## src/rtl/cpu_md_pkg.sv

```systemverilog
// Shared encodings for the MEM-stage multiply/divide unit.
package cpu_md_pkg;

  localparam int unsigned MD_ITER = 32;

  typedef enum logic [2:0] {
    MD_MULT  = 3'b000,
    MD_MULTU = 3'b001,
    MD_DIV   = 3'b010,
    MD_DIVU  = 3'b011,
    MD_MTHI  = 3'b100,
    MD_MTLO  = 3'b101,
    MD_MADD  = 3'b110,
    MD_MADDU = 3'b111
  } md_op_e;

  typedef enum logic [1:0] {
    MD_IDLE = 2'd0,
    MD_CALC = 2'd1,
    MD_FIX  = 2'd2
  } md_state_e;

  // Per-operation flags latched at start and consumed in FIX.
  typedef struct packed {
    logic is_div;
    logic neg_res;
    logic neg_rem;
    logic madd;
  } md_ctl_t;

endpackage

```

## src/rtl/cpu_mem_muldiv_if.sv

```systemverilog
// MEM-stage request / HI-LO result bundle between the pipeline and the md unit.
interface cpu_mem_muldiv_if
  import cpu_md_pkg::*;
#(
  parameter int unsigned DATA_W = 32
);
  logic              md_start;
  md_op_e            md_op;
  logic [DATA_W-1:0] md_rs;
  logic [DATA_W-1:0] md_rt;
  logic              md_flush;
  logic              md_busy;
  logic              md_done;
  logic [DATA_W-1:0] m_mul_hi;
  logic [DATA_W-1:0] m_mul_lo;

  modport master (
    output md_start, md_op, md_rs, md_rt, md_flush,
    input  md_busy, md_done, m_mul_hi, m_mul_lo
  );

  modport slave (
    input  md_start, md_op, md_rs, md_rt, md_flush,
    output md_busy, md_done, m_mul_hi, m_mul_lo
  );
endinterface

```

## src/rtl/cpu_md_divstep.sv

```systemverilog
// One restoring-division step: shift in the next dividend bit, subtract if it fits.
module cpu_md_divstep
  import cpu_md_pkg::*;
#(
  parameter int unsigned DATA_W = 32
) (
  input  logic [DATA_W-1:0] rem_i,
  input  logic [DATA_W-1:0] quo_i,
  input  logic [DATA_W-1:0] div_i,
  output logic [DATA_W-1:0] rem_o,
  output logic [DATA_W-1:0] quo_o
);

  logic [DATA_W:0] shifted_c;
  logic            ge_c;

  assign shifted_c = {rem_i, quo_i[DATA_W-1]};
  assign ge_c      = (shifted_c >= {1'b0, div_i});
  // When the subtract is taken the true difference is below 2**DATA_W, so wrapping is exact.
  assign rem_o     = ge_c ? (shifted_c[DATA_W-1:0] - div_i) : shifted_c[DATA_W-1:0];
  assign quo_o     = {quo_i[DATA_W-2:0], ge_c};

endmodule

```

## src/rtl/cpu_mem_muldiv.sv

```systemverilog
// Iterative MULT/DIV unit owning HI/LO; 33-cycle busy window per mul/div op.
// Define CPU_MD_MADD_EN to enable MADD/MADDU (op 110/111) accumulation into HI/LO.
module cpu_mem_muldiv
  import cpu_md_pkg::*;
#(
  parameter int unsigned DATA_W = 32,
  parameter int unsigned CNT_W  = 5
) (
  input logic             clk,
  input logic             rst,
  cpu_mem_muldiv_if.slave md
);

  md_state_e         state_q, state_d;
  logic [CNT_W-1:0]  cnt_q, cnt_d;
  logic [DATA_W-1:0] a_q, a_d;
  logic [DATA_W-1:0] b_q, b_d;
  logic [DATA_W-1:0] m_q, m_d;
  logic [DATA_W-1:0] hi_q, hi_d;
  logic [DATA_W-1:0] lo_q, lo_d;
  md_ctl_t           ctl_q, ctl_d;
  logic              busy_q, busy_d;
  logic              done_q, done_d;

  logic              op_mul_c, op_div_c, op_madd_c, op_sgn_c;
  logic              rs_neg_c, rt_neg_c, rt_zero_c;
  logic [DATA_W:0]   mul_sum_c;
  logic [DATA_W-1:0] div_rem_c, div_quo_c;
  logic [DATA_W-1:0] quo_res_c, rem_res_c;
  logic [2*DATA_W-1:0] prod_sgn_c, acc_sum_c;

  function automatic logic [DATA_W-1:0] mag(input logic [DATA_W-1:0] x, input logic neg);
    return neg ? -x : x;
  endfunction

`ifdef CPU_MD_MADD_EN
  assign op_madd_c = (md.md_op == MD_MADD) || (md.md_op == MD_MADDU);
`else
  assign op_madd_c = 1'b0;
`endif
  assign op_mul_c  = (md.md_op == MD_MULT) || (md.md_op == MD_MULTU) || op_madd_c;
  assign op_div_c  = (md.md_op == MD_DIV) || (md.md_op == MD_DIVU);
  assign op_sgn_c  = (md.md_op == MD_MULT) || (md.md_op == MD_DIV) || (md.md_op == MD_MADD);
  assign rs_neg_c  = op_sgn_c & md.md_rs[DATA_W-1];
  assign rt_neg_c  = op_sgn_c & md.md_rt[DATA_W-1];
  assign rt_zero_c = (md.md_rt == '0);

  // Shift-add multiply step: {a,b} holds {partial product, remaining multiplier}.
  assign mul_sum_c = {1'b0, a_q} + ({1'b0, m_q} & {(DATA_W+1){b_q[0]}});

  cpu_md_divstep #(.DATA_W(DATA_W)) u_divstep (
    .rem_i (a_q),
    .quo_i (b_q),
    .div_i (m_q),
    .rem_o (div_rem_c),
    .quo_o (div_quo_c)
  );

  assign prod_sgn_c = ctl_q.neg_res ? -{a_q, b_q} : {a_q, b_q};
  assign acc_sum_c  = {hi_q, lo_q} + prod_sgn_c;
  assign quo_res_c  = ctl_q.neg_res ? -b_q : b_q;
  assign rem_res_c  = ctl_q.neg_rem ? -a_q : a_q;

  // Next-state and datapath control.
  always_comb begin
    state_d = state_q;
    cnt_d   = cnt_q;
    a_d     = a_q;
    b_d     = b_q;
    m_d     = m_q;
    hi_d    = hi_q;
    lo_d    = lo_q;
    ctl_d   = ctl_q;
    done_d  = 1'b0;

    unique case (state_q)
      MD_IDLE: begin
        if (md.md_start && !md.md_flush) begin
          if (md.md_op == MD_MTHI) begin
            hi_d = md.md_rs;
          end else if (md.md_op == MD_MTLO) begin
            lo_d = md.md_rs;
          end else if (op_mul_c || op_div_c) begin
            state_d       = MD_CALC;
            cnt_d         = '0;
            a_d           = '0;
            m_d           = op_mul_c ? mag(md.md_rs, rs_neg_c) : mag(md.md_rt, rt_neg_c);
            b_d           = op_mul_c ? mag(md.md_rt, rt_neg_c) : mag(md.md_rs, rs_neg_c);
            ctl_d.is_div  = op_div_c;
            ctl_d.madd    = op_madd_c;
            // Divide-by-zero keeps an all-ones quotient regardless of operand signs.
            ctl_d.neg_res = (rs_neg_c ^ rt_neg_c) & ~(op_div_c & rt_zero_c);
            ctl_d.neg_rem = rs_neg_c;
          end
        end
      end
      MD_CALC: begin
        if (md.md_flush) begin
          state_d = MD_IDLE;
        end else begin
          if (ctl_q.is_div) begin
            a_d = div_rem_c;
            b_d = div_quo_c;
          end else begin
            {a_d, b_d} = {mul_sum_c, b_q[DATA_W-1:1]};
          end
          cnt_d = cnt_q + CNT_W'(1);
          if (cnt_q == CNT_W'(MD_ITER - 1)) begin
            state_d = MD_FIX;
          end
        end
      end
      MD_FIX: begin
        state_d = MD_IDLE;
        if (!md.md_flush) begin
          done_d = 1'b1;
          if (ctl_q.is_div) begin
            hi_d = rem_res_c;
            lo_d = quo_res_c;
          end else if (ctl_q.madd) begin
            {hi_d, lo_d} = acc_sum_c;
          end else begin
            {hi_d, lo_d} = prod_sgn_c;
          end
        end
      end
      default: state_d = MD_IDLE;
    endcase

    busy_d = (state_d != MD_IDLE);
  end

  always_ff @(posedge clk) begin
    if (rst) begin
      state_q <= MD_IDLE;
      cnt_q   <= '0;
      a_q     <= '0;
      b_q     <= '0;
      m_q     <= '0;
      hi_q    <= '0;
      lo_q    <= '0;
      ctl_q   <= '0;
      busy_q  <= 1'b0;
      done_q  <= 1'b0;
    end else begin
      state_q <= state_d;
      cnt_q   <= cnt_d;
      a_q     <= a_d;
      b_q     <= b_d;
      m_q     <= m_d;
      hi_q    <= hi_d;
      lo_q    <= lo_d;
      ctl_q   <= ctl_d;
      busy_q  <= busy_d;
      done_q  <= done_d;
    end
  end

  assign md.md_busy  = busy_q;
  assign md.md_done  = done_q;
  assign md.m_mul_hi = hi_q;
  assign md.m_mul_lo = lo_q;

endmodule

```

## src/flat_wrapper.sv

```systemverilog
// flat-port wrapper written by rule: the top's interface ports become plain ports
module cpu_mem_muldiv_flat import cpu_md_pkg::*;
#(
  parameter int unsigned DATA_W = 32,
  parameter int unsigned CNT_W  = 5
)
  (clk, rst, md_md_start, md_md_op, md_md_rs, md_md_rt, md_md_flush, md_md_busy, md_md_done, md_m_mul_hi, md_m_mul_lo);
  cpu_mem_muldiv_if #(.DATA_W(DATA_W)) md_i ();
  input logic clk;
  input logic rst;
  input wire logic [$bits(md_i.md_start)-1:0] md_md_start;
  input wire logic [$bits(md_i.md_op)-1:0] md_md_op;
  input wire logic [$bits(md_i.md_rs)-1:0] md_md_rs;
  input wire logic [$bits(md_i.md_rt)-1:0] md_md_rt;
  input wire logic [$bits(md_i.md_flush)-1:0] md_md_flush;
  output wire logic [$bits(md_i.md_busy)-1:0] md_md_busy;
  output wire logic [$bits(md_i.md_done)-1:0] md_md_done;
  output wire logic [$bits(md_i.m_mul_hi)-1:0] md_m_mul_hi;
  output wire logic [$bits(md_i.m_mul_lo)-1:0] md_m_mul_lo;
  assign md_i.md_start = md_md_start;
  assign md_i.md_op = md_md_op;
  assign md_i.md_rs = md_md_rs;
  assign md_i.md_rt = md_md_rt;
  assign md_i.md_flush = md_md_flush;
  assign md_md_busy = md_i.md_busy;
  assign md_md_done = md_i.md_done;
  assign md_m_mul_hi = md_i.m_mul_hi;
  assign md_m_mul_lo = md_i.m_mul_lo;
  cpu_mem_muldiv #(.DATA_W(DATA_W), .CNT_W(CNT_W)) u_core (.clk(clk), .rst(rst), .md(md_i));
endmodule
```

## config.mk

```make
export PLATFORM = ihp-sg13g2
export DESIGN_NAME = cpu_mem_muldiv_flat
export DESIGN_NICKNAME = d
export VERILOG_FILES = /design/src/rtl/cpu_md_pkg.sv /design/src/rtl/cpu_mem_muldiv_if.sv /design/src/rtl/cpu_md_divstep.sv /design/src/rtl/cpu_mem_muldiv.sv /design/src/flat_wrapper.sv
export SDC_FILE = /design/constraint.sdc
export NUM_CORES = 1
export LEC_CHECK = 0
export BUFFER_PORTS_ARGS = -buffer_cell sg13g2_buf_1
export CORE_ASPECT_RATIO = 0.75
export CORE_MARGIN = 20
export CORE_UTILIZATION = 30
export DETAILED_ROUTE_END_ITERATION = 10
export GPL_ROUTABILITY_DRIVEN = 0
export PLACE_DENSITY = 0.55
export SETUP_SLACK_MARGIN = 0.05
export SYNTH_ARGS = -nofsm -noshare
export SYNTH_HDL_FRONTEND = slang
export SYNTH_SLANG_ARGS = --single-unit
```

## constraint.sdc

```tcl
create_clock -name clk -period 4.34 [get_ports clk]
set_clock_uncertainty 0.15 [all_clocks]
set_input_delay 0.868 -clock clk [delete_from_list [all_inputs] [get_ports clk]]
set_output_delay 0.868 -clock clk [all_outputs]
set_load 0.005 [all_outputs]
```

==> report_table.html, run 1 <==
<table>
<tr><th>Metric</th><th>Value</th></tr>
<tr><th colspan="2">Status</th></tr>
<tr><td>Run status</td><td>finished with violations</td></tr>
<tr><td>Violated checks</td><td>fanout limit</td></tr>
<tr><th colspan="2">STA</th></tr>
<tr><td>Upper clock frequency limit</td><td>259 MHz</td></tr>
<tr><td>Total count of hold-check failures in the final report</td><td>0</td></tr>
<tr><td>Max-fanout violation count</td><td>1</td></tr>
<tr><td>Post-route setup TNS</td><td>0 ps</td></tr>
<tr><td>Setup repair after global routing missed its margin</td><td>false</td></tr>
<tr><td>Shortest period the worst path allows</td><td>3860 ps</td></tr>
<tr><td>Final Slew Violations</td><td>0</td></tr>
<tr><td>Number of failing setup endpoints in the final timing report</td><td>0</td></tr>
<tr><td>Slew at the pin with the worst max-slew slack</td><td>1010 ps</td></tr>
<tr><td>Share of the cycle needed by the critical path after routing</td><td>89.0%</td></tr>
<tr><td>Worst rel slew slack</td><td>59.6%</td></tr>
<tr><th colspan="2">Setup path</th></tr>
<tr><td>Startpoint kind of the worst setup timing path</td><td>flop</td></tr>
<tr><td>Max Fanout on Critical Path</td><td>7</td></tr>
<tr><td>Register-to-register path setup slack</td><td>480 ps</td></tr>
<tr><td>Worst Path Arrival</td><td>3890 ps</td></tr>
<tr><td>Logic depth of the worst register-to-register path</td><td>18</td></tr>
<tr><td>End of the worst register-to-register path</td><td>u_core.md.m_mul_hi[30]</td></tr>
<tr><td>WP data required</td><td>4360 ps</td></tr>
<tr><td>Crit Reg-Reg Startpoint</td><td>u_core.b_q[1]</td></tr>
<tr><td>Worst setup path class</td><td>flop to flop</td></tr>
<tr><td>Critical Path Sink Type</td><td>flop</td></tr>
<tr><th colspan="2">Global route</th></tr>
<tr><td>Pin count of the biggest net entering global routing</td><td>17</td></tr>
<tr><td>Residual overflow from global routing</td><td>0</td></tr>
<tr><td>Total track usage</td><td>9.31%</td></tr>
<tr><td>First-pass GRT wire length</td><td>130000 um</td></tr>
<tr><td>Antenna violations before repair</td><td>0</td></tr>
<tr><td>Number of global-route vias before repair</td><td>17100</td></tr>
<tr><th colspan="2">Drt</th></tr>
<tr><td>Via Count</td><td>17000</td></tr>
<tr><td>Length of routed Metal4 wiring</td><td>about 3600 um</td></tr>
<tr><td>Post-route Metal2 wirelength</td><td>40300 um</td></tr>
<tr><td>Detailed router's first-iteration violation count</td><td>roughly 980</td></tr>
<tr><td>Pre-antenna DRT Iters</td><td>5</td></tr>
<tr><td>Vias/cell</td><td>6.21</td></tr>
<tr><td>Sum of routed wire length over all layers</td><td>89600 um</td></tr>
<tr><td>Metal3 layer wire length in the routed design</td><td>45100 um</td></tr>
<tr><td>Remaining routing DRC violations</td><td>0</td></tr>
<tr><td>Count of nets left with antenna violations after detail routing</td><td>0</td></tr>
<tr><td>Average wire length per cell after detail routing</td><td>32.8 um</td></tr>
<tr><th colspan="2">Synthesis</th></tr>
<tr><td>Sequential-to-total area share from yosys stat</td><td>29.0%</td></tr>
<tr><td>Area share of the largest cell type after synthesis</td><td>a little under 30%</td></tr>
<tr><td>Post-Synthesis Cells</td><td>about 2400</td></tr>
<tr><td>Cell taking the most area after synthesis</td><td>sg13g2_dfrbpq_1</td></tr>
<tr><td>Number of distinct library cells after synthesis</td><td>36</td></tr>
<tr><td>Most used DFF post-synth</td><td>sg13g2_dfrbpq_1</td></tr>
<tr><td>Count of state elements after synthesis</td><td>172</td></tr>
<tr><td>Post-Synthesis Cell Area</td><td>29000 sq um</td></tr>
<tr><td>Synth top area cells</td><td>sg13g2_dfrbpq_1, sg13g2_nor2_1, sg13g2_a21oi_1</td></tr>
<tr><td>Average cell area after synthesis</td><td>between 10 and 15 sq um</td></tr>
<tr><td>Synth warnings</td><td>1</td></tr>
<tr><th colspan="2">Cells and area</th></tr>
<tr><td>Area added between synthesis and finish</td><td>13.4%</td></tr>
<tr><td>Commonest non-fill, non-tap cell in the layout</td><td>sg13g2_buf_1</td></tr>
<tr><td>Final Non-Filler Cells</td><td>2733</td></tr>
<tr><td>Filler instances</td><td>6386</td></tr>
<tr><td>Net total in the final layout</td><td>2794</td></tr>
<tr><td>Post-route cell area</td><td>32900 sq um</td></tr>
<tr><td>Commonest non-fill, non-tap cells in the layout</td><td>sg13g2_buf_1, sg13g2_nor2_1, sg13g2_nand2_1, sg13g2_a21oi_1, sg13g2_o21ai_1</td></tr>
<tr><td>Antenna diode count</td><td>0</td></tr>
<tr><td>Fraction of layout instances using a drive strength above 1</td><td>2.41%</td></tr>
<tr><th colspan="2">Hold path</th></tr>
<tr><td>Beginning of the worst hold path</td><td>u_core.md.m_mul_lo[5]</td></tr>
<tr><td>End point of the worst hold path</td><td>u_core.md.m_mul_lo[5]</td></tr>
<tr><td>Hold depth</td><td>2</td></tr>
<tr><td>Worst hold path type</td><td>flop to flop</td></tr>
<tr><th colspan="2">Clock tree</th></tr>
<tr><td>Buffer type at the clock tree root</td><td>sg13g2_buf_16</td></tr>
<tr><td>Number of gates given a new drive strength after cts</td><td>0</td></tr>
<tr><td>Hold bufs inserted after CTS</td><td>0</td></tr>
<tr><td>Num Clock Sinks</td><td>approximately 170</td></tr>
<tr><td>CTS HTree Levels</td><td>5</td></tr>
<tr><td>Setup bufs post-CTS</td><td>0</td></tr>
<tr><td>Clk buf depth</td><td>3</td></tr>
<tr><td>Clock tree from TritonCTS</td><td>built</td></tr>
<tr><td>Clock-pin transition on the worst setup and hold timing paths</td><td>20 ps</td></tr>
<tr><td>Insertion delay to the later sink of the worst-skew pair</td><td>300 ps</td></tr>
<tr><td>Number of CTS-inserted buffers</td><td>~50</td></tr>
<tr><th colspan="2">Floorplanning</th></tr>
<tr><td>Die area</td><td>~120000 sq um</td></tr>
<tr><td>Die Span Y</td><td>between 300 and 400 um</td></tr>
<tr><td>CORE AREA</td><td>94900 sq um</td></tr>
<tr><td>Overall die width</td><td>399 um</td></tr>
<tr><td>Number of rows in the core area</td><td>70</td></tr>
<tr><td>Number of primary I/O pins</td><td>137</td></tr>
<tr><td>Starting density of the core</td><td>30.6%</td></tr>
<tr><td>Inserted tap cell count</td><td>0</td></tr>
<tr><th colspan="2">Placed design</th></tr>
<tr><td>Number of placed cells counting well taps</td><td>2672</td></tr>
<tr><td>Input/output buffers</td><td>136</td></tr>
<tr><td>DP HPWL</td><td>roughly 75000 um</td></tr>
<tr><td>Total cell area at the placement stage</td><td>30600 sq um</td></tr>
<tr><th colspan="2">Job</th></tr>
<tr><td>Number of maximum-capacitance constraint violations</td><td>0</td></tr>
<tr><th colspan="2">Power and ir drop</th></tr>
<tr><td>Leakage</td><td>3.98 uW</td></tr>
<tr><td>Overall power of the completed layout</td><td>5180 uW</td></tr>
<tr><td>Highest ir drop seen on vdd</td><td>approximately 4.3 mV</td></tr>
<tr><td>PD cells</td><td>roughly 160 nW/um^2</td></tr>
</table>
power by group:
part	switching [uW]	internal [uW]
Sequential	39.4	2200
Combinational	407	213
Clock	675	1640
logic make-up (layout without fill, tap and decap cells):
| kind of cell | Yosys count | after routing | synth area share (%) |
|---|---|---|---|
| xor+xnor | 221 | 221 | 11.1 |
| mux | 9 | 9 | 0.563 |
| buf+inv | 369 | 502 | 9.33 |
| simple gates | 1099 | 1099 | 31.5 |
| compound gates | 558 | 558 | 18.5 |
| flops | 172 | 172 | 29.0 |
| other cells | 1 | 172 | 0.0250 |
worst max-delay path by stage:
stage / from / slack [ps] / cells past startpoint / endpoint
6_report: u_core.b_q[1] / 480 / 18 / u_core.md.m_mul_hi[30]
5_1_grt: u_core.a_q[4] / 120 / 19 / u_core.a_q[23]
4_1_cts: u_core.a_q[4] / 520 / 19 / u_core.a_q[22]
3_5_place_dp: md_md_rt[0] / 350 / 19 / u_core.m_q[30]
3_3_place_gp: md_md_rt[0] / 420 / 19 / u_core.m_q[30]
2_1_floorplan: md_md_rs[2] / 850 / 21 / u_core.m_q[30]
synth_stat cells (42+ instances only):
library cell       n
sg13g2_nand2b_1   55
sg13g2_xor2_1     65
sg13g2_buf_1     251
sg13g2_a21oi_1   264
sg13g2_xnor2_1   156
sg13g2_a22oi_1    59
sg13g2_nand2_1   304
sg13g2_inv_1      76
sg13g2_o21ai_1   188
sg13g2_nor2b_1    44
sg13g2_nor2_1    355
sg13g2_dfrbpq_1  172
sg13g2_nand3_1    71
sg13g2_nor3_1    109
sg13g2_and2_1     42
per-layer routing:
layer / GRT usage (%) / share of wire [%]
Metal4: 0.221 / 4.0
Metal3: 17.2 / 50
Metal5: 0.206 / 0.70
Metal2: 19.8 / 45
worst max-delay path, stage by stage, from the launching register on:
cell	delay, ps
sg13g2_dfrbpq_1	230
sg13g2_nor4_2	200
sg13g2_nand4_1	270
sg13g2_or4_1	300
sg13g2_nor4_2	190
sg13g2_nand4_1	250
sg13g2_nor4_2	270
sg13g2_nand3_1	140
sg13g2_and2_1	220
sg13g2_nor4_2	290
sg13g2_nand3_1	220
sg13g2_or4_1	290
sg13g2_nor4_2	160
sg13g2_nand2_2	110
sg13g2_o21ai_1	110
sg13g2_xnor2_1	170
sg13g2_a21oi_2	100
sg13g2_nand2b_2	40
sg13g2_a21oi_2	40
final cells by class:
class | instances | area, sq um | share of cell area [%]
Multi-Input combinational cell | 1887 | 17900 | 54.3
Sequential cell | 172 | 8430 | 25.6
Timing Repair Buffer | 364 | 2650 | 8.04
Clock buffer | 49 | 2220 | 6.75
Tie cell | 172 | 1250 | 3.79
Inverter | 77 | 421 | 1.28
Clock inverter | 12 | 65.3 | 0.198
metrics by stage:
step / hold WS, ps / worst slack, ps / utilization, %
6_report: 143 / 476 / 34.7
3_3_place_gp: 136 / 418 / 32.3
2_1_floorplan: 124 / 851 / -
3_5_place_dp: 140 / 345 / 32.3
5_1_grt: 163 / 115 / 34.7
4_1_cts: 146 / 519 / 34.7
sequential cells by signal, indices dropped and copies added (netlist names):
name                count
u_core.m_q             32
u_core.md.m_mul_lo     32
u_core.b_q             32
u_core.md.md_busy       1
u_core.state_q          2
u_core.md.md_done       1
u_core.cnt_q            5
u_core.md.m_mul_hi     32
u_core.a_q             32
u_core.ctl_q            3
No activity file was read; power rests on OpenSTA's default activity.
==> run 2, diff against run 1 <==
PLACE_DENSITY = unset   (was 0.55)
==> run 2 against run 1 <==
Compared with the run above: the run still ends with fanout limit unresolved; count of clock-buffer cells in the layout stayed put; die area stayed put; routed wire length is 5.2% lower; power is 0.23% higher; final area hardly changed; maximum frequency is 3.7% lower; critical endpoint is now u_core.a_q[6].
==> report_table.html, run 2 (synthesis gave the netlist of run 1 again) <==
<table>
<tr><th>Metric</th><th>Value</th></tr>
<tr><th colspan="2">Global route</th></tr>
<tr><td>Residual overflow from global routing</td><td>0 (unchanged)</td></tr>
<tr><td>First-pass GRT wire length</td><td>124000 um (was 130000 um)</td></tr>
<tr><td>Total track usage</td><td>8.82% (was 9.31%)</td></tr>
<tr><td>Antenna violations before repair</td><td>0 (unchanged)</td></tr>
<tr><td>Number of global-route vias before repair</td><td>16900 (was 17100)</td></tr>
<tr><td>Pin count of the biggest net entering global routing</td><td>17 (unchanged)</td></tr>
<tr><th colspan="2">Drt</th></tr>
<tr><td>Detailed router's first-iteration violation count</td><td>979 (was 975)</td></tr>
<tr><td>Remaining routing DRC violations</td><td>0 (unchanged)</td></tr>
<tr><td>Vias/cell</td><td>6.20 (was 6.21)</td></tr>
<tr><td>Count of nets left with antenna violations after detail routing</td><td>0 (unchanged)</td></tr>
<tr><td>Average wire length per cell after detail routing</td><td>31.1 um (was 32.8 um)</td></tr>
<tr><td>Pre-antenna DRT Iters</td><td>4 (was 5)</td></tr>
<tr><td>Sum of routed wire length over all layers</td><td>84900 um (was 89600 um)</td></tr>
<tr><td>Post-route Metal2 wirelength</td><td>37300 um (was 40300 um)</td></tr>
<tr><td>Metal3 layer wire length in the routed design</td><td>43800 um (was 45100 um)</td></tr>
<tr><td>Via Count</td><td>16900 (was 17000)</td></tr>
<tr><td>Length of routed Metal4 wiring</td><td>3640 um (was 3560 um)</td></tr>
<tr><th colspan="2">STA</th></tr>
<tr><td>Final worst hold slack</td><td>145 ps (was 143 ps)</td></tr>
<tr><td>Post-route setup TNS</td><td>0 ps (unchanged)</td></tr>
<tr><td>Slew at the pin with the worst max-slew slack</td><td>805 ps (was 1010 ps)</td></tr>
<tr><td>Number of failing setup endpoints in the final timing report</td><td>0 (unchanged)</td></tr>
<tr><td>Total count of hold-check failures in the final report</td><td>0 (unchanged)</td></tr>
<tr><td>Upper clock frequency limit</td><td>249 MHz (was 259 MHz)</td></tr>
<tr><td>Final Worst Setup Slack</td><td>326 ps (was 476 ps)</td></tr>
<tr><td>Share of the cycle needed by the critical path after routing</td><td>92.5% (was 89.0%)</td></tr>
<tr><td>Max-fanout violation count</td><td>1 (unchanged)</td></tr>
<tr><td>Final Slew Violations</td><td>0 (unchanged)</td></tr>
<tr><td>Worst rel slew slack</td><td>67.9% (was 59.6%)</td></tr>
<tr><td>Shortest period the worst path allows</td><td>4010 ps (was 3860 ps)</td></tr>
<tr><td>Setup repair after global routing missed its margin</td><td>false (unchanged)</td></tr>
<tr><th colspan="2">Floorplanning</th></tr>
<tr><td>CORE AREA</td><td>94900 sq um (unchanged)</td></tr>
<tr><td>Inserted tap cell count</td><td>0 (unchanged)</td></tr>
<tr><td>Die Span Y</td><td>309 um (unchanged)</td></tr>
<tr><td>Number of primary I/O pins</td><td>137 (unchanged)</td></tr>
<tr><td>Overall die width</td><td>399 um (unchanged)</td></tr>
<tr><td>Number of rows in the core area</td><td>70 (unchanged)</td></tr>
<tr><td>Starting density of the core</td><td>30.6% (unchanged)</td></tr>
<tr><td>Die area</td><td>123000 sq um (unchanged)</td></tr>
<tr><th colspan="2">Placed design</th></tr>
<tr><td>Total cell area at the placement stage</td><td>30600 sq um (about the same)</td></tr>
<tr><td>Input/output buffers</td><td>136 (unchanged)</td></tr>
<tr><td>Setup slack after placement</td><td>343 ps (was 345 ps)</td></tr>
<tr><td>DP HPWL</td><td>70200 um (was 75300 um)</td></tr>
<tr><th colspan="2">Setup path</th></tr>
<tr><td>Critical path buffer and inverter count</td><td>3 (was 0)</td></tr>
<tr><td>Top Family by Delay on Critical Path</td><td>compound AO/OA/AOI/OAI gates (was simple AND/OR/NAND/NOR gates)</td></tr>
<tr><td>WP data required</td><td>4360 ps (about the same)</td></tr>
<tr><td>CP most frequent cell</td><td>sg13g2_a21oi_1 (was sg13g2_nor4_2)</td></tr>
<tr><td>Max Fanout on Critical Path</td><td>8 (was 7)</td></tr>
<tr><td>Worst setup path class</td><td>flop to flop (unchanged)</td></tr>
<tr><td>Critical Path Sink Type</td><td>flop (unchanged)</td></tr>
<tr><td>Startpoint kind of the worst setup timing path</td><td>flop (unchanged)</td></tr>
<tr><td>Crit Reg-Reg Startpoint</td><td>u_core.m_q[0] (was u_core.b_q[1])</td></tr>
<tr><td>Worst Path Arrival</td><td>4040 ps (was 3890 ps)</td></tr>
<tr><td>Cell with the largest stage delay on the worst path</td><td>sg13g2_o21ai_1 (was sg13g2_or4_1)</td></tr>
<tr><td>Maximum cell stage delay along the critical path</td><td>390 ps (was 300 ps)</td></tr>
<tr><td>Crit. Startpoint</td><td>u_core.m_q[0] (was u_core.b_q[1])</td></tr>
<tr><td>Crit-path cells</td><td>buf_1 -&gt; nand3b_1 -&gt; nor2_1 -&gt; nor4_1 -&gt; nor4_2 -&gt; a21oi_1 -&gt; o21ai_1 -&gt; a21o_1 -&gt; a21oi_1 -&gt; o21ai_1 -&gt; a21oi_1 -&gt; o21ai_1 -&gt; nand3_1 -&gt; a21oi_1 -&gt; nand2_1 -&gt; a21o_1 -&gt; buf_8 -&gt; buf_1 -&gt; a21oi_1 -&gt; o21ai_1 -&gt; a21oi_1 (was nor4_2 -&gt; nand4_1 -&gt; or4_1 -&gt; nor4_2 -&gt; nand4_1 -&gt; nor4_2 -&gt; nand3_1 -&gt; and2_1 -&gt; nor4_2 -&gt; nand3_1 -&gt; or4_1 -&gt; nor4_2 -&gt; nand2_2 -&gt; o21ai_1 -&gt; xnor2_1 -&gt; a21oi_2 -&gt; nand2b_2 -&gt; a21oi_2)</td></tr>
<tr><th colspan="2">Clock tree</th></tr>
<tr><td>CTS HTree Levels</td><td>5 (unchanged)</td></tr>
<tr><td>Num Clock Sinks</td><td>172 (unchanged)</td></tr>
<tr><td>Insertion delay to the later sink of the worst-skew pair</td><td>310 ps (was 300 ps)</td></tr>
<tr><td>Hold bufs inserted after CTS</td><td>0 (unchanged)</td></tr>
<tr><td>Clk buf depth</td><td>3 (unchanged)</td></tr>
<tr><td>Number of CTS-inserted buffers</td><td>49 (unchanged)</td></tr>
<tr><td>Clock-pin transition on the worst setup and hold timing paths</td><td>20 ps (about the same)</td></tr>
<tr><td>Clock tree from TritonCTS</td><td>built (unchanged)</td></tr>
<tr><td>Buffer type at the clock tree root</td><td>sg13g2_buf_16 (unchanged)</td></tr>
<tr><td>Number of gates given a new drive strength after cts</td><td>0 (unchanged)</td></tr>
<tr><th colspan="2">Cells and area</th></tr>
<tr><td>Post-route cell area</td><td>32900 sq um (about the same)</td></tr>
<tr><td>Commonest non-fill, non-tap cells in the layout</td><td>sg13g2_nor2_1, sg13g2_buf_1, sg13g2_nand2_1, sg13g2_a21oi_1, sg13g2_o21ai_1 (was sg13g2_buf_1, sg13g2_nor2_1, sg13g2_nand2_1, sg13g2_a21oi_1, sg13g2_o21ai_1)</td></tr>
<tr><td>Antenna diode count</td><td>0 (unchanged)</td></tr>
<tr><td>Net total in the final layout</td><td>2789 (was 2794)</td></tr>
<tr><td>Filler instances</td><td>6404 (was 6386)</td></tr>
<tr><td>Area added between synthesis and finish</td><td>13.4% (about the same)</td></tr>
<tr><td>Commonest non-fill, non-tap cell in the layout</td><td>sg13g2_nor2_1 (was sg13g2_buf_1)</td></tr>
<tr><td>Fraction of layout instances using a drive strength above 1</td><td>2.49% (was 2.41%)</td></tr>
<tr><th colspan="2">Status</th></tr>
<tr><td>Violated checks</td><td>fanout limit (unchanged)</td></tr>
<tr><td>Run status</td><td>finished with violations (unchanged)</td></tr>
<tr><th colspan="2">Job</th></tr>
<tr><td>Number of maximum-capacitance constraint violations</td><td>0 (unchanged)</td></tr>
<tr><th colspan="2">Power and ir drop</th></tr>
<tr><td>Internal Dissipation</td><td>4060 uW (was 4050 uW)</td></tr>
<tr><td>Leakage</td><td>3.97 uW (was 3.98 uW)</td></tr>
<tr><td>Comb power frac</td><td>11.9% (was 12.0%)</td></tr>
<tr><td>Highest ir drop seen on vdd</td><td>7.60 mV (was 4.34 mV)</td></tr>
<tr><td>Clk network pwr share</td><td>45.0% (was 44.8%)</td></tr>
<tr><td>Share of power burned in registers</td><td>43.1% (was 43.2%)</td></tr>
<tr><td>Net switching fraction of the power</td><td>21.8% (was 21.6%)</td></tr>
<tr><td>PD cells</td><td>158 nW/um^2 (was 157 nW/um^2)</td></tr>
<tr><td>Net switching power</td><td>1130 uW (was 1120 uW)</td></tr>
<tr><th colspan="2">Hold path</th></tr>
<tr><td>Worst hold path type</td><td>flop to flop (unchanged)</td></tr>
<tr><td>Beginning of the worst hold path</td><td>u_core.md.m_mul_hi[29] (was u_core.md.m_mul_lo[5])</td></tr>
</table>
run 2: changes by cell type in the layout (fill, tap and decap cells not counted):
cell	change
sg13g2_buf_4	+1
sg13g2_buf_1	-7
sg13g2_buf_8	+1
run 2: worst paths after layout:
kind	end	slack, ps	depth (start not counted)
max	u_core.a_q[6]	330	21
min reg2reg	u_core.md.m_mul_hi[29]	150	2
min	u_core.md.m_mul_hi[29]	150	2
max reg2reg	u_core.a_q[6]	330	21
run 2: metal layers:
layer	share of wire (%)	up-vias	GRT usage, %
Metal4	4.3	23	0.263
Metal2	44	7806	18.6
Metal3	52	544	16.6
Metal5	0.24	-	0
Metal1	-	8554	-
run 2: worst reg2reg max path, stage delays in order (launching register included):
cell and delay (ps):
sg13g2_dfrbpq_1 220, sg13g2_buf_1 150, sg13g2_nand3b_1 200, sg13g2_nor2_1 180, sg13g2_nor4_1 100, sg13g2_nor4_2 280, sg13g2_a21oi_1 80, sg13g2_o21ai_1 160
sg13g2_a21o_1 190, sg13g2_a21oi_1 140, sg13g2_o21ai_1 390, sg13g2_a21oi_1 140, sg13g2_o21ai_1 230, sg13g2_nand3_1 210, sg13g2_a21oi_1 200, sg13g2_nand2_1 110
sg13g2_a21o_1 210, sg13g2_buf_8 120, sg13g2_buf_1 140, sg13g2_a21oi_1 100, sg13g2_o21ai_1 80, sg13g2_a21oi_1 90
run 2: layout make-up:
| type | count | area [sq um] | share of cell area (%) |
|---|---|---|---|
| clock buffer | 49 | 2220 | 6.76 |
| clock inverter | 12 | 65.3 | 0.199 |
| inverter | 77 | 421 | 1.28 |
| multi-input combinational | 1887 | 17900 | 54.4 |
| sequential | 172 | 8430 | 25.6 |
| tie | 172 | 1250 | 3.79 |
| timing repair buffer | 359 | 2630 | 8.01 |
run 2: what timing repair did:
action,4_1_cts,5_1_grt
setup buffers,0,2
endpoints found under the hold margin,0,0
setup endpoints to repair,0,4
run 2: power by group through the flow:
| stage | Clock [uW] | Sequential [uW] | Combinational [uW] |
|---|---|---|---|
| after floorplan | 0 | 2220 | 449 |
| after global routing | 2420 | 2240 | 674 |
| after detailed placement | 0 | 2250 | 595 |
| after global placement | 0 | 2250 | 593 |
| final | 2330 | 2240 | 618 |
| after CTS | 2340 | 2240 | 600 |
run 2: metrics by stage:
stage,total power (uW),utilization [%],std cells
2_1_floorplan,2670,-,2600
3_3_place_gp,2840,32.2,2665
3_5_place_dp,2850,32.2,2665
4_1_cts,5180,34.7,2726
5_1_grt,5330,34.7,2728
6_report,5190,34.7,2728
==> run 3, diff against run 2 <==
ABC_AREA = 1   (was unset)
==> run 3 against run 2 <==
Compared with the run above: the flow still finishes with violations (fanout limit); critical path type is now input port to flop; setup slack got worse by 200 ps; critical path depth rose by 26; power fell by 1.8%; highest routed layer unchanged; non-clock buffer count rose by 107; largest power group unchanged; global-route usage fell by 0.65 points; cell count rose by 3.1%; count of clock-buffer cells in the layout did not move; area after synthesis fell by 7.6%.
==> report_table.html, run 3 <==
<table>
<tr><th>Metric</th><th>Value</th></tr>
<tr><th colspan="2">Power and ir drop</th></tr>
<tr><td>Leakage</td><td>3.54 uW (was 3.97 uW)</td></tr>
<tr><td>PD cells</td><td>157 nW/um^2 (was 158 nW/um^2)</td></tr>
<tr><td>Overall power of the completed layout</td><td>5100 uW (was 5190 uW)</td></tr>
<tr><td>Highest ir drop seen on vdd</td><td>4.89 mV (was 7.60 mV)</td></tr>
<tr><th colspan="2">STA</th></tr>
<tr><td>Worst rel slew slack</td><td>72.7% (was 67.9%)</td></tr>
<tr><td>Total count of hold-check failures in the final report</td><td>0 (unchanged)</td></tr>
<tr><td>Number of failing setup endpoints in the final timing report</td><td>0 (unchanged)</td></tr>
<tr><td>Slew at the pin with the worst max-slew slack</td><td>684 ps (was 805 ps)</td></tr>
<tr><td>Share of the cycle needed by the critical path after routing</td><td>97.2% (was 92.5%)</td></tr>
<tr><td>Setup repair after global routing missed its margin</td><td>true (was false)</td></tr>
<tr><td>Final Slew Violations</td><td>0 (unchanged)</td></tr>
<tr><td>Max-fanout violation count</td><td>1 (unchanged)</td></tr>
<tr><td>Upper clock frequency limit</td><td>237 MHz (was 249 MHz)</td></tr>
<tr><td>Shortest period the worst path allows</td><td>4220 ps (was 4010 ps)</td></tr>
<tr><td>Post-route setup TNS</td><td>0 ps (unchanged)</td></tr>
<tr><th colspan="2">Floorplanning</th></tr>
<tr><td>Number of rows in the core area</td><td>67 (was 70)</td></tr>
<tr><td>Overall die width</td><td>385 um (was 399 um)</td></tr>
<tr><td>Die area</td><td>115000 sq um (was 123000 sq um)</td></tr>
<tr><td>Number of primary I/O pins</td><td>137 (unchanged)</td></tr>
<tr><td>Starting density of the core</td><td>30.7% (was 30.6%)</td></tr>
<tr><td>Inserted tap cell count</td><td>0 (unchanged)</td></tr>
<tr><td>Die Span Y</td><td>299 um (was 309 um)</td></tr>
<tr><td>CORE AREA</td><td>87300 sq um (was 94900 sq um)</td></tr>
<tr><th colspan="2">Drt</th></tr>
<tr><td>Average wire length per cell after detail routing</td><td>27.0 um (was 31.1 um)</td></tr>
<tr><td>Post-route Metal2 wirelength</td><td>36900 um (was 37300 um)</td></tr>
<tr><td>Length of routed Metal4 wiring</td><td>2890 um (was 3640 um)</td></tr>
<tr><td>Via Count</td><td>16700 (was 16900)</td></tr>
<tr><td>Vias/cell</td><td>5.94 (was 6.20)</td></tr>
<tr><td>Pre-antenna DRT Iters</td><td>5 (was 4)</td></tr>
<tr><td>Sum of routed wire length over all layers</td><td>75900 um (was 84900 um)</td></tr>
<tr><td>Remaining routing DRC violations</td><td>0 (unchanged)</td></tr>
<tr><td>Count of nets left with antenna violations after detail routing</td><td>0 (unchanged)</td></tr>
<tr><td>Metal3 layer wire length in the routed design</td><td>36200 um (was 43800 um)</td></tr>
<tr><td>Detailed router's first-iteration violation count</td><td>788 (was 979)</td></tr>
<tr><th colspan="2">Setup path</th></tr>
<tr><td>Worst setup path class</td><td>input port to flop (was flop to flop)</td></tr>
<tr><td>Crit Reg-Reg Startpoint</td><td>u_core.b_q[1] (was u_core.m_q[0])</td></tr>
<tr><td>WP data required</td><td>4340 ps (was 4360 ps)</td></tr>
<tr><td>Critical Path Sink Type</td><td>flop (unchanged)</td></tr>
<tr><td>Register-to-register path setup slack</td><td>220 ps (was 330 ps)</td></tr>
<tr><td>Cell with the largest stage delay on the worst path</td><td>sg13g2_or3_1 (was sg13g2_o21ai_1)</td></tr>
<tr><td>CP most frequent cell</td><td>sg13g2_buf_1 (was sg13g2_a21oi_1)</td></tr>
<tr><td>Startpoint kind of the worst setup timing path</td><td>input port (was flop)</td></tr>
<tr><td>End of the worst register-to-register path</td><td>u_core.md.m_mul_hi[29] (was u_core.a_q[6])</td></tr>
<tr><td>Max Fanout on Critical Path</td><td>2 (was 8)</td></tr>
<tr><td>Maximum cell stage delay along the critical path</td><td>150 ps (was 390 ps)</td></tr>
<tr><td>Logic depth of the worst register-to-register path</td><td>38 (was 21)</td></tr>
<tr><td>Worst Path Arrival</td><td>4220 ps (was 4040 ps)</td></tr>
<tr><th colspan="2">Status</th></tr>
<tr><td>Violated checks</td><td>fanout limit (unchanged)</td></tr>
<tr><td>Run status</td><td>finished with violations (unchanged)</td></tr>
<tr><th colspan="2">Clock tree</th></tr>
<tr><td>Clock tree from TritonCTS</td><td>built (unchanged)</td></tr>
<tr><td>Num Clock Sinks</td><td>172 (unchanged)</td></tr>
<tr><td>Clk buf depth</td><td>3 (unchanged)</td></tr>
<tr><td>Number of CTS-inserted buffers</td><td>49 (unchanged)</td></tr>
<tr><td>Hold bufs inserted after CTS</td><td>0 (unchanged)</td></tr>
<tr><td>Insertion delay to the later sink of the worst-skew pair</td><td>300 ps (was 310 ps)</td></tr>
<tr><td>Buffer type at the clock tree root</td><td>sg13g2_buf_16 (unchanged)</td></tr>
<tr><td>Clock-pin transition on the worst setup and hold timing paths</td><td>20 ps (about the same)</td></tr>
<tr><td>CTS HTree Levels</td><td>5 (unchanged)</td></tr>
<tr><th colspan="2">Synthesis</th></tr>
<tr><td>Post-Synthesis Cells</td><td>2325 (was 2429)</td></tr>
<tr><td>Average cell area after synthesis</td><td>11.5 sq um (was 11.9 sq um)</td></tr>
<tr><td>Portion of netlist area occupied by mux cells</td><td>0% (was 0.563%)</td></tr>
<tr><td>Synth warnings</td><td>1 (unchanged)</td></tr>
<tr><td>Post-Synthesis Cell Area</td><td>26800 sq um (was 29000 sq um)</td></tr>
<tr><td>Most used DFF post-synth</td><td>sg13g2_dfrbpq_1 (unchanged)</td></tr>
<tr><td>Synth top area cells</td><td>sg13g2_dfrbpq_1, sg13g2_a21oi_1, sg13g2_nand2_1 (was sg13g2_dfrbpq_1, sg13g2_nor2_1, sg13g2_a21oi_1)</td></tr>
<tr><td>Count leader, synth</td><td>sg13g2_a21oi_1 (was sg13g2_nor2_1)</td></tr>
<tr><td>Area share of the largest cell type after synthesis</td><td>31.4% (was 29.0%)</td></tr>
<tr><td>Cell taking the most area after synthesis</td><td>sg13g2_dfrbpq_1 (unchanged)</td></tr>
<tr><td>Number of distinct library cells after synthesis</td><td>30 (was 36)</td></tr>
<tr><td>Count of state elements after synthesis</td><td>172 (unchanged)</td></tr>
<tr><td>Post-synthesis share of cell area spent on xor and xnor gates</td><td>5.25% (was 11.1%)</td></tr>
<tr><td>Post-synthesis share of cell area spent on and, or, nand and nor gates</td><td>30.0% (was 31.5%)</td></tr>
<tr><td>Top cells by instance count after synthesis</td><td>sg13g2_a21oi_1, sg13g2_nand2_1, sg13g2_o21ai_1 (was sg13g2_nor2_1, sg13g2_nand2_1, sg13g2_a21oi_1)</td></tr>
<tr><td>Main combinational cell family by area after synthesis</td><td>simple AND/OR/NAND/NOR gates (unchanged)</td></tr>
<tr><td>Sequential-to-total area share from yosys stat</td><td>31.4% (was 29.0%)</td></tr>
<tr><td>Complex-gate fraction of the synthesized area</td><td>23.4% (was 18.5%)</td></tr>
<tr><th colspan="2">Cells and area</th></tr>
<tr><td>Commonest non-fill, non-tap cells in the layout</td><td>sg13g2_buf_1, sg13g2_a21oi_1, sg13g2_nand2_1, sg13g2_o21ai_1, sg13g2_inv_1 (was sg13g2_nor2_1, sg13g2_buf_1, sg13g2_nand2_1, sg13g2_a21oi_1, sg13g2_o21ai_1)</td></tr>
<tr><td>Commonest non-fill, non-tap cell in the layout</td><td>sg13g2_buf_1 (was sg13g2_nor2_1)</td></tr>
<tr><td>Antenna diode count</td><td>0 (unchanged)</td></tr>
<tr><td>Fraction of layout instances using a drive strength above 1</td><td>5.09% (was 2.49%)</td></tr>
<tr><td>Area added between synthesis and finish</td><td>21.0% (was 13.4%)</td></tr>
<tr><td>Net total in the final layout</td><td>2873 (was 2789)</td></tr>
<tr><td>Filler instances</td><td>5833 (was 6404)</td></tr>
<tr><th colspan="2">Placed design</th></tr>
<tr><td>DP HPWL</td><td>60600 um (was 70200 um)</td></tr>
<tr><td>Input/output buffers</td><td>136 (unchanged)</td></tr>
<tr><th colspan="2">Hold path</th></tr>
<tr><td>Beginning of the worst hold path</td><td>u_core.md.m_mul_lo[0] (was u_core.md.m_mul_hi[29])</td></tr>
<tr><td>Worst hold path type</td><td>flop to flop (unchanged)</td></tr>
<tr><td>Hold depth</td><td>2 (unchanged)</td></tr>
<tr><td>End point of the worst hold path</td><td>u_core.md.m_mul_lo[0] (was u_core.md.m_mul_hi[29])</td></tr>
<tr><th colspan="2">Global route</th></tr>
<tr><td>Antenna violations before repair</td><td>0 (unchanged)</td></tr>
<tr><td>Pin count of the biggest net entering global routing</td><td>17 (unchanged)</td></tr>
<tr><td>Number of global-route vias before repair</td><td>16200 (was 16900)</td></tr>
<tr><td>First-pass GRT wire length</td><td>111000 um (was 124000 um)</td></tr>
<tr><td>Residual overflow from global routing</td><td>0 (unchanged)</td></tr>
<tr><td>Total track usage</td><td>8.17% (was 8.82%)</td></tr>
<tr><th colspan="2">Job</th></tr>
<tr><td>Number of maximum-capacitance constraint violations</td><td>0 (unchanged)</td></tr>
</table>
-- run 3: changes by cell type after synthesis, sizes merged, moves of 57 or more --
cell,previous run,this run
a21oi,266,404
buf,292,211
inv,77,199
nand2,305,407
nand3,71,154
nor2,355,208
nor3,110,53
xnor2,156,58
-- run 3: logic make-up (layout without fill, tap and decap cells) --
logic type	Yosys count	in the layout
buffers and inverters	410	726
AND/OR/NAND/NOR	982	982
flip-flops	172	172
other	1	172
XOR/XNOR	97	97
AO/OA/AOI/OAI	663	663
-- run 3: how the worst max path moves through the flow --
stage / cells past startpoint / end / startpoint
detailed placement: 46 / u_core.ctl_q[2] / md_md_rt[1]
global placement: 46 / u_core.ctl_q[2] / md_md_rt[1]
floorplan: 46 / u_core.b_q[31] / md_md_rt[0]
global route: 47 / u_core.b_q[7] / md_md_rt[0]
finish: 47 / u_core.b_q[7] / md_md_rt[0]
CTS: 46 / u_core.ctl_q[2] / md_md_rt[1]
-- run 3: timing repair --
item                       CTS  global route
gates resized for setup      0            53
setup endpoints to repair    0            60
setup buffers                0            93
-- run 3: per-layer routing --
| layer | global-route usage [%] | part of all wire (%) | vias up |
|---|---|---|---|
| Metal4 | 0.0806 | 3.8 | 5 |
| Metal3 | 14.7 | 48 | 424 |
| Metal2 | 18.2 | 49 | 7661 |
| Metal1 | - | - | 8619 |
| Metal5 | 0 | 0.032 | - |
-- run 3: area by class of cell --
class / instances / area (sq um) / area share [%]
timing repair buffer: 466 / 3520 / 10.8
clock inverter: 12 / 65.3 / 0.201
multi-input combinational: 1742 / 15800 / 48.8
inverter: 199 / 1120 / 3.46
sequential: 172 / 8430 / 26.0
tie: 172 / 1250 / 3.85
clock buffer: 49 / 2220 / 6.85
-- run 3: worst max-delay path: cells and delay by family --
family / cells / cell delay [ps]
and+or+nand+nor: 8 / 670
buffers and inverters: 37 / 2440
AOI/OAI and AO/OA: 1 / 150
xor gates and xnor gates: 1 / 100
-- run 3: through the flow --
step           utilization, %  instance area (sq um)  hold slack [ps]  instances  worst slack (ps)
2_1_floorplan               -                  28100              120       2496               354
3_3_place_gp             33.6                  29300              130       2661              -137
3_5_place_dp             33.6                  29300              137       2661              -160
4_1_cts                  36.2                  31600              143       2722               134
5_1_grt                  37.2                  32400              162       2812             -81.8
6_report                 37.2                  32400              143       2812               122
-- run 3: where the power goes --
| part | internal [uW] | switching [uW] | total [uW] |
|---|---|---|---|
| registers | 2210 | 32.0 | 2250 |
| logic | 185 | 355 | 540 |
| clock network | 1640 | 663 | 2310 |
